===== config.mk =====
export PLATFORM = ihp-sg13g2
export DESIGN_NAME = cic_filter
export DESIGN_NICKNAME = d
export VERILOG_FILES = /design/src/rtl/cic_filter.sv
export SDC_FILE = /design/constraint.sdc
export NUM_CORES = 1
export LEC_CHECK = 0
export ABC_AREA = 1
export BUFFER_PORTS_ARGS = -buffer_cell sg13g2_buf_2
export CAP_MARGIN = 20
export CORE_ASPECT_RATIO = 1.2
export CORE_MARGIN = 35
export CORE_UTILIZATION = 40
export CTS_CLUSTER_DIAMETER = 150
export DETAILED_ROUTE_END_ITERATION = 10
export PLACE_DENSITY = 0.6
export SLEW_MARGIN = 30
export SYNTH_ARGS = -nofsm -noshare
export SYNTH_HDL_FRONTEND = slang
export SYNTH_SLANG_ARGS = --single-unit

===== constraint.sdc =====
create_clock -name clk -period 6.35 [get_ports clk]
set_clock_uncertainty 0.15 [all_clocks]
set_input_delay 1.27 -clock clk [delete_from_list [all_inputs] [get_ports clk]]
set_output_delay 1.27 -clock clk [all_outputs]
set_load 0.01 [all_outputs]

===== src/rtl/cic_filter.sv =====
// cic_filter: 3-stage Hogenauer CIC decimator, differential delay 1,
// runtime ratio R = 2^(os_sel+2), output normalized to unity DC gain.
// Optional build macro CIC_ROUND_EN: round-half-up normalization instead of
// truncation toward minus infinity.
module cic_filter #(
  parameter int DW = 16
) (
  input  logic                 clk,
  input  logic                 reset_n,   // active-high synchronous reset
  input  logic [2:0]           os_sel,
  input  logic signed [DW-1:0] data_in,
  output logic signed [DW-1:0] data_out,
  output logic                 clk_div
);

  localparam int unsigned W  = DW + 27;  // 3 * log2(512) growth bits
  localparam int unsigned CW = 9;        // counter covers R-1 up to 511
  localparam int unsigned SW = 6;        // shift amount / bit index width

  logic [W-1:0]  i1, i2, i3;
  logic [W-1:0]  d1, d2, d3;
  logic [W-1:0]  din_ext_c;
  logic [W-1:0]  c1_c, c2_c, c3_c, rnd_c;
  logic [2:0]    os_act;
  logic [CW-1:0] cnt;
  logic [CW-1:0] cnt_last_c;
  logic [SW-1:0] shift_c;
  logic          strobe_c;

  // Ratio-dependent terms, comb chain and normalization
  always_comb begin
    din_ext_c  = {{(W-DW){data_in[DW-1]}}, data_in};
    cnt_last_c = CW'((32'd1 << (32'(os_act) + 32'd2)) - 32'd1);
    shift_c    = SW'(32'd3 * (32'(os_act) + 32'd2));
    strobe_c   = (cnt == cnt_last_c);
    c1_c       = i3 - d1;
    c2_c       = c1_c - d2;
    c3_c       = c2_c - d3;
`ifdef CIC_ROUND_EN
    rnd_c      = c3_c + (W'(1) << (shift_c - SW'(1)));
`else
    rnd_c      = c3_c;
`endif
  end

  // Integrator pipeline, free-running modulo 2^W
  always_ff @(posedge clk) begin
    if (reset_n) begin
      i1 <= '0;
      i2 <= '0;
      i3 <= '0;
    end else begin
      i1 <= i1 + din_ext_c;
      i2 <= i2 + i1;
      i3 <= i3 + i2;
    end
  end

  // Decimation counter and ratio latch; a new ratio applies from the next period
  always_ff @(posedge clk) begin
    if (reset_n) begin
      cnt    <= '0;
      os_act <= os_sel;
    end else if (strobe_c) begin
      cnt    <= '0;
      os_act <= os_sel;
    end else begin
      cnt    <= cnt + CW'(1);
    end
  end

  // Comb delays and output register; the DW-bit window at the shift offset is
  // the low DW bits of the arithmetic right shift
  always_ff @(posedge clk) begin
    if (reset_n) begin
      d1       <= '0;
      d2       <= '0;
      d3       <= '0;
      data_out <= '0;
      clk_div  <= 1'b0;
    end else begin
      clk_div <= strobe_c;
      if (strobe_c) begin
        d1       <= i3;
        d2       <= c1_c;
        d3       <= c2_c;
        data_out <= rnd_c[shift_c +: DW];
      end
    end
  end

endmodule


==> results of run 1 <==
==> stage by stage <==
| step | cell area, sq um | worst slack (ns) |
|---|---|---|
| 2_1_floorplan | 44300 | 1.45 |
| 3_3_place_gp | 43300 | 0.889 |
| 3_5_place_dp | 43300 | 0.803 |
| 4_1_cts | 45500 | 1.14 |
| 5_1_grt | 45500 | 0.407 |
| 6_report | 45500 | 1.09 |
==> cells in the final DEF, fill, tap and decap left out, types with 69 or more instances in the layout <==
cell type / Yosys / final
nand3_1: 161 / 161
nor2b_1: 90 / 90
buf_1: 88 / 113
a21oi_1: 292 / 292
xor2_1: 69 / 69
o21ai_1: 319 / 319
nor2_1: 419 / 419
inv_1: 411 / 412
nand2_2: 172 / 172
tiehi: 1 / 287
nand2b_1: 86 / 86
xnor2_1: 82 / 82
dfrbpq_1: 287 / 287
nand2_1: 744 / 744
==> per-layer routing <==
layer	vias to the layer above	global-route usage, %	routed length [um]
Metal5	-	0	3
Metal3	191	8.92	27900
Metal2	8457	13.4	36800
Metal1	11700	-	-
Metal4	2	0.0186	1210
==> worst paths after layout <==
path	depth (start not counted)	end	start
max	45	i1[41]	data_in[1]
min	1	cnt[0]	cnt[0]
max reg2reg	59	data_out[11]	i3[1]
min reg2reg	1	cnt[0]	cnt[0]
==> registers in the layout, summed over array words and instances (netlist names) <==
signal    flops
i2           43
d2           43
data_out     16
os_act        3
clk_div       1
i1           43
i3           43
d1           43
d3           43
cnt           9
==> worst max-delay path: cells and delay by family <==
kind / cells / cell delay [ns]
xor gates and xnor gates: 1 / 0.11
and+or+nand+nor: 14 / 1.13
AOI/OAI and AO/OA: 19 / 2.09
buffers and inverters: 11 / 0.65
==> layout make-up <==
| cell class | instances | area share, % |
|---|---|---|
| clock buffer | 49 | 4.88 |
| clock inverter | 1 | 0.0120 |
| sequential | 287 | 30.9 |
| inverter | 436 | 5.40 |
| tie | 287 | 4.58 |
| timing repair buffer | 150 | 2.54 |
| multi-input combinational | 2652 | 51.7 |
==> logic make-up after synthesis <==
kind of cell / after synthesis
buf+inv: 592
compound gates: 667
simple gates: 1828
mux: 6
xor+xnor: 151
flops: 287
other cells: 1
==> results.txt, run 1 <==
The worst setup path is of the input port to register kind. Buffers inserted during post-CTS setup optimization: 0. The tools report the maximum achievable frequency as 190 MHz. In this run the tool buffered the top-level ports with 37 buffer cells. The most area-hungry cell type in the Yosys netlist is dfrbpq_1. STA classifies the critical path endpoint as a register. After synthesis, the cell types taking the most area are dfrbpq_1 (33%), nand2_1 (13%), nor2_1 (7.2%). The count of nets left with antenna violations once routing finished came out at 0. The logs give 104000 sq um for the placeable core area and 38 for the number of primary I/O pins. Normalized max-slew margin: 67.8%. At the pin with the least slew margin, the transition time is 0.808 ns. The number of vias after detailed routing is 20350, and the per-cell routed wire length is 17.1 um. For this run, the detailed router's first-pass iteration total came to 4. The final critical path time including I/O delays and setup was 5.26 ns; the number of buffers inserted for hold repair after clock tree synthesis was 0. Counting every sink on the clock net gives 287.

The final worst hold slack was 0.120 ns; the global-route total usage across every layer was 5.50%. TritonCTS built the clock tree. The synthesized netlist occupies a cell area of 42200 sq um. The top cell type by area accounts for 33.3% of the synthesized area. Setup violations remaining at the end of the flow were counted as 0. Data on the critical path is required at its endpoint by 6.35 ns.

The mux share of post-synthesis cell area works out to 0.258%. For the number of failing hold endpoints at the final stage, the log shows 0. A synthesized cell averages 11.9 sq um. After clock tree synthesis, the repair step resized 0 gates. The final layout contains routed wiring with a total length of 66000 um.

The tree is rooted in a buf_16. The number of clock buffers added by TritonCTS is 45. The largest individual stage delay along the critical path comes from the cell o21ai_1.

The logs give 93 for the site row count and 109000 um for the global-route wire length before repair. The initial antenna violation count came out at 0. The worst register-to-register path has a setup slack of 1.21 ns.

The initial utilization of the core area, before any placement, comes to 40.5%. The cell count after synthesis came out at 3532. Of the total synthesized cell area, the portion taken by XOR and XNOR cells is 5.20%. After synthesis, the most frequently instantiated cells are nand2_1 (744), nor2_1 (419), inv_1 (411). The number of placed instances with taps included came out at 3812. Summed over all failing endpoints, the final setup total negative slack is 0 ns.

The ratio of cells with drive above 1 in the final layout came out at 8.88%. The deepest level of the CTS H-tree is 3, and the floorplan die height is 426 um. The tools report the initial DRC count as 662. For the worst setup path, the data arrival time is 5.26 ns. The max-fanout violation count was 0; the clock-pin slew on the worst setup and hold paths was 0.02 ns. HPWL after detailed placement: 53500 um.

The logs give 43.7% for the share of the core filled with cells in the final layout and 0.28 ns for the clock latency at the later pin of the worst-skew pair. The number of global-route vias before repair is 20118. The number of synthesized register bits came out at 287. The clock passes through at most 3 buffers. The final layout contains 3880 nets.

The tools report the total of warnings raised by yosys as 1. The relative area change from synthesis to final layout is 7.93%, and the mean number of vias per cell is 5.27. The filler cells instantiated in the layout total 6777. The antenna diode instance count came out at 0.

The largest net degree at the start of global routing is 9. For this run, the leading register cell type out of synthesis is dfrbpq_1. The final RePlAce weighted congestion is 0.472, and the multi-input logic area is 23500 sq um. Setup repair after global routing left no endpoint under its margin. The tools report the type of origin of the critical path as an input port. After synthesis, flip-flops and latches occupy 33.3% of the total area. The total number of tap cells is 0, and the register area is 14100 sq um. The count of cells in the finished layout, fillers not included, comes to 3862. Across the run, the number of max-cap violations was 0. The dominant cell type by count on the critical path was a21oi_1.

The number of library cell types mapped by synthesis is 38. Final-report max-slew violation count: 0. Dominant combinational cell family by area after synthesis: simple AND/OR/NAND/NOR gates.

nand2_1 is the most common cell in the netlist. Of the available clock period, the critical path in the final layout requires 82.8%. The DRC violations left came out at 0. The type of the worst min-delay path is register to register.

The width of the die is 366 um. The longest individual stage delay on the worst path works out to 0.18 ns. The run finished with clean final reports. The floorplan step defined a die boundary enclosing 156000 sq um. For the leftover overflow at the end of global routing, the log shows 0. Of all nets on the critical path, the largest fanout is 4. Summing the areas of all compound-gate instances in the mapped netlist gives 14.9% of the synthesized area. Of the total synthesized cell area, the portion taken by AND, OR, NAND and NOR gates is 35.4%.
Power of run 1 is not shown: default switching activity piles up to over one toggle a cycle in this logic, so the estimate is an artifact.
==> run 2: changes to the inputs <==
Clock period 6.35 ns to 4.94 ns, I/O delays scaled along.
==> results.txt, run 2 (same netlist as run 1, synthesis figures left out) <==
After filler insertion, the fill cell instance count of the layout stands at 6679. Metal2 is the most crowded layer. Clock tree synthesis selected as its root buffer the cell buf_16. The data arrival time at the worst-slack endpoint was 4.91 ns; the slack of the worst reg-to-reg path was 0.03 ns.

The final RePlAce weighted congestion was 0.473. The ratio of cells with drive above 1 in the final layout is 13.2%. The die is 426 um tall. Port buffering added 37 buffers.

Of the available clock period, the critical path in the final layout requires 99.4%. The final-report max-slew violation count is 0, and the final critical path time including I/O delays and setup is 4.91 ns. Total iterations of the first detailed-routing run: 4. The max-fanout violation count is 0, and the number of cell instances on the worst register-to-register path is 64. Timing would allow up to 204 MHz. The dominant cell type by count on the critical path is nand2_2.

In this run the critical register-to-register path is launched from i3[0]. The tools report the number of endpoints failing setup at the final stage as 0. The library cell used most frequently in the layout, excluding fill and tap cells, is nand2_1. Once placement finished, the instance area stood at 43600 sq um.

The die is 366 um wide. After the last flow step, the layout net total stands at 4076. Once the floorplan was initialized, standard cells occupied 40.5% of the core. STA puts the critical path data required time at 4.94 ns. The die covers 156000 sq um.

After detailed routing, the number of remaining DRC violations is 0. The number of antenna diodes in the final layout is 0. On the worst path, the slowest cell contributes a delay of 0.21 ns. The peak fanout along the critical path is 4.

Entering global routing, the biggest net connects 9 pins. Tracing the worst setup path back leads to its startpoint at i3[0]. End of the worst register-to-register path: d3[37]. The region available for standard cell placement spans 104000 sq um. The first global-routing pass estimated 111000 um of wire.

Summed over all layers, the routed wires come to 69400 um. In the global route stage, Metal3 resource usage came out at 9.08%. Number of global-route vias before repair: 20470. Last element of the critical path: d3[37]. In the routed layout, each cell is associated on average with a via count of 5.23.

The area growth from synthesis to layout is 13.0%. The initial DRC count was 874. The slowest stage of the critical path is the dfrbpq_2 cell.

The logs give 3 for the deepest level of the CTS H-tree and 67.5% for the normalized max-slew margin. TritonCTS built the clock tree. The measured slew at the worst slew-check pin was 0.815 ns; the number of failing hold endpoints at the final stage was 0. After detailed routing, the average wire length per cell comes to 17.1 um. For the CTS buffer count, the log shows 45. Counting along the longest clock path gives a buffer depth of 3. Number of vias after detailed routing: 21227.

The type of origin of the critical path is a register. In the global route stage, Metal2 resource usage came out at 13.6%. The run gives 287 as the clock net sink count.

The total overflow left after global routing is 0. The count of nets left with antenna violations once routing finished came out at 0. The clock-pin slew on the worst setup and hold paths was 0.02 ns. Category of the most critical setup path: register to register.

The tools report the number of buffers inserted for hold repair after clock tree synthesis as 0. The run finished with clean final reports. For the total of max-cap violations, the log shows 0. In the global route stage, Metal4 resource usage came out at 0.0504%. Site row count: 93.

STA classifies the critical path endpoint as a register. The clock latency at the later pin of the worst-skew pair is 0.28 ns. Across the placement rows, the number of tap cells is 0. After routing the design area is 47700 sq um.

The share of the core filled with cells in the final layout is 45.8%. For the HPWL after detailed placement, the log shows 54300 um. Setup repair after global routing could not meet its margin everywhere. For the initial antenna violation count, the log shows 0. In the layout the commonest cells are nand2_1 (662), inv_1 (401), nor2_1 (392). The min-delay analysis places its worst path in the category register to register.

The global-route total usage across every layer was 5.59%; the number of primary I/O pins was 38.
[run 2: cell types whose count changed in the layout (fill, tap and decap cells not counted), sizes merged]
cell,before,now
buf,199,395
[run 2: metal layers]
layer	part of all wire [%]	vias to the layer above	routed length, um
Metal3	42	258	28900
Metal5	0	-	0
Metal2	56	8877	38600
Metal1	-	12092	-
Metal4	2.7	0	1890
[run 2: worst min-delay path by stage]
stage                  end   start  cells after the start  slack, ns
finish              cnt[0]  cnt[0]                      1       0.12
floorplan           cnt[0]  cnt[0]                      1       0.09
global route        cnt[0]  cnt[0]                      1       0.14
detailed placement  cnt[0]  cnt[0]                      1       0.12
CTS                 cnt[0]  cnt[0]                      1       0.12
global placement    cnt[0]  cnt[0]                      1       0.11
[run 2: what timing repair did]
item	4_1_cts	5_1_grt
endpoints found under the setup margin	4	41
gates resized for setup	3	188
setup buffers	5	171
pin swaps	3	124
[run 2: layout make-up]
cell class / count / area (sq um) / area share, %
Timing Repair Buffer: 346 / 2590 / 5.44
Clock buffer: 49 / 2220 / 4.66
Inverter: 436 / 2480 / 5.20
Multi-Input combinational cell: 2652 / 24200 / 50.8
Clock inverter: 1 / 5.44 / 0.0114
Sequential cell: 287 / 14100 / 29.5
Tie cell: 287 / 2080 / 4.37
[run 2: critical path: cells and delay by family, from the launching register on]
| kind | cells | cell delay [ns] |
|---|---|---|
| buf+inv | 20 | 1.30 |
| simple gates | 41 | 2.86 |
| compound gates | 3 | 0.23 |
| flops | 1 | 0.21 |
[run 2: per-stage QoR]
step / cells / setup WS, ns / TNS, ns / hold WS [ns]
final: 4058 / 0.0312 / 0 / 0.119
after global routing: 4058 / -0.505 / -5.97 / 0.138
after CTS: 3911 / 0.00526 / 0 / 0.124
after detailed placement: 3856 / -0.0580 / -0.175 / 0.116
after global placement: 3856 / 0.0360 / 0 / 0.115
after floorplan: 3818 / 0.322 / 0 / 0.0946
Power of run 2 is left out for the same reason.
==> run 3: changes to the inputs <==
Settings changed: ABC_AREA 1 to unset, CTS_BUF_LIST set to sg13g2_buf_8 sg13g2_buf_16, SETUP_SLACK_MARGIN set to 0.02.
==> results.txt, run 3 <==
Once layout is complete, the utilization of the core stands at 47.5%. The tool flagged a number of max-cap violations equal to 0. The measured slew at the worst slew-check pin is 0.646 ns. In this run the core area contains 101 standard-cell rows.

The area growth from synthesis to layout is 16.5%. The number of global-route vias before repair was 26210; the post-layout worst setup margin was -0.506 ns. By area the synthesized netlist is led by dfrbpq_1 (28%), xnor2_1 (9.2%), nor2_1 (7.6%).

The per-cell routed wire length is 19.9 um. The global-route total usage across every layer is 6.69%. The checks that failed: negative setup slack. The worst setup path is launched from a register. By area, the combinational part of the netlist is dominated by simple AND/OR/NAND/NOR gates.

For this run, the post-layout net count is 4881. The number of library cell types mapped by synthesis is 43. The largest individual stage delay along the critical path comes from the cell dfrbpq_2.

The flow ran to the end, but the final reports show violations. The worst register-to-register path has a depth of 64. For the total iterations of the first detailed-routing run, the log shows 5. The run gives 0 as the leftover overflow at the end of global routing. The biggest area contributor in the post-synthesis netlist is dfrbpq_1.

The tools report the initial antenna violation count as 0. The logs give 1396 for the initial DRC count and 0.498 for the final RePlAce weighted congestion. Of the total synthesized cell area, the portion taken by AND, OR, NAND and NOR gates is 31.3%. The run gives 0 as the max-fanout violation count.

Headroom to the max-slew limit came out at 74.2%. Clock tree synthesis found a total of 287 sinks. The cell area that synthesis handed to floorplanning was 50200 sq um. The category of the most critical setup path is register to register.

For the final-report max-slew violation count, the log shows 0. The floorplan die height came out at 458 um. After Yosys synthesis, XOR and XNOR cells account for 12.5% of the synthesized area.

In this run the tool buffered the top-level ports with 37 buffer cells. The number of antenna diodes in the final layout is 0. The tree is rooted in a buf_16.

Remaining antenna violation count after routing: 0. The top-area cell type share of the netlist area came out at 28.0%. The total of warnings raised by yosys came out at 1. TritonCTS built the clock tree. The dominant cell type by count on the critical path was buf_1. The number of failing hold endpoints at the final stage is 0, and the number of placed instances with taps included is 4532.

The run gives 0.28 ns as the clock latency at the later pin of the worst-skew pair. For the global-route wire length before repair, the log shows 154000 um. The tools report the total number of tap cells as 0. For the final cell count without fillers, the log shows 4863. The hold-critical path depth was 2; the width of the die was 394 um. The longest individual stage delay on the worst path came out at 0.18 ns. Initial standard-cell utilization of the core: 40.7%.

Setup repair after global routing could not meet its margin everywhere. The final critical path takes up 110% of the cycle. STA puts the critical path data required time at 4.94 ns. Summing the areas of all compound-gate instances in the mapped netlist gives 16.1% of the synthesized area.

The run gives 73300 um as the HPWL after detailed placement. The final critical path time including I/O delays and setup was 5.45 ns. The data arrival time at the worst-slack endpoint was 5.44 ns; the number of vias after detailed routing was 27491. In this run the standard cell core region covers 123000 sq um. In the layout the commonest cells are buf_1 (863), nor2_1 (503), nand2_1 (428). By count the netlist is led by nor2_1 (524), nand2_1 (442), buf_1 (411).

Synthesis handed over a netlist of 4046 instances. The ratio of cells with drive above 1 in the final layout is 6.74%. The number of buffers on the longest clock path is 3, and the DRC violations left is 0. The capturing element type of the critical path was a register. Along the worst path, the maximum fanout reaches 5. After synthesis, the share of cell area in mux cells is 2.12%. Leading cell type in the layout, fill and taps excluded: buf_1.

The deepest level of the CTS H-tree was 3; the largest net degree at the start of global routing was 9. Dividing the detail-routed via count by the number of cells gives 5.65. For the post-detailed-routing wire length, the log shows 96900 um.

Most used standard cell by instance count after synthesis: nor2_1. Counting flops and latches in the post-synthesis netlist gives 287. After clock tree synthesis, the clock-pin slew on the worst setup and hold paths is 0.03 ns. The setup TNS was -1.91 ns; the maximum achievable frequency was 184 MHz. The type of the worst min-delay path was register to register.

For the number of primary I/O pins, the log shows 38. The main flop type after synthesis was dfrbpq_1. In this run, CTS created clock tree buffers numbering 45. For the full die area, the log shows 180000 sq um. The fraction of the yosys area taken by sequential cells is 28.0%, and the number of endpoints failing setup at the final stage is 16. The mean instance size in the synthesized netlist is 12.4 sq um.
[run 3: cell types whose count changed after synthesis, moves of 105 or more]
| cell | delta |
|---|---|
| nand2_2 | -167 |
| nand2_1 | -302 |
| buf_1 | +323 |
| xnor2_1 | +235 |
| inv_1 | -265 |
| nor2_1 | +105 |
[run 3: stage by stage]
step                      area (sq um)  setup WS (ns)  hold slack, ns
after global placement           53500        -0.0928           0.139
after global routing             58500         -0.764           0.164
after CTS                        56900      -0.000835           0.150
after floorplan                  52300         -0.107           0.123
after detailed placement         53500         -0.171           0.141
final                            58500         -0.506           0.146
[run 3: layout make-up]
type,count,area [sq um]
clock inverters,1,5.44
fillers,7724,64800
flip-flops and latches,287,14100
tie cells,287,2080
clock buffers,49,2220
inverters,146,795
repair buffers,998,7760
multi-input cells,3095,31600
[run 3: logic make-up after synthesis]
logic type,after synthesis
AOI/OAI and AO/OA,789
buffers and inverters,663
and+or+nand+nor,1823
DFF,287
other,1
xor gates and xnor gates,431
muxes,52
[run 3: timing repair]
action,in CTS,in global routing
pin swaps,85,175
setup buffers,150,144
setup endpoints to repair,16,51
hold buffers,0,0
gates resized for setup,29,119
hold endpoints to repair,0,0
[run 3: layer usage]
layer,part of all wire [%],vias to the layer above,wire [um],global-route usage [%]
Metal1,-,14960,-,-
Metal2,55,11903,53500,17.2
Metal3,40,626,38800,10.0
Metal4,4.7,2,4570,0.284
Metal5,0.0052,-,5,0
[run 3: final timing paths]
check | start | to | slack [ns]
setup / recovery | d1[1] | d2[8] | -0.51
hold / removal | d2[42] | d2[42] | 0.15
setup reg to reg | d1[1] | d2[8] | -0.51
hold reg to reg | d2[42] | d2[42] | 0.15
[run 3: worst max-delay path, delay by kind of cell (launching register included)]
kind | cells | cell delay (ns)
AO/OA/AOI/OAI | 3 | 0.23
flip-flops | 1 | 0.18
XOR/XNOR | 1 | 0.11
buffers and inverters | 56 | 4.26
AND/OR/NAND/NOR | 4 | 0.36
Power of run 3 is left out for the same reason.
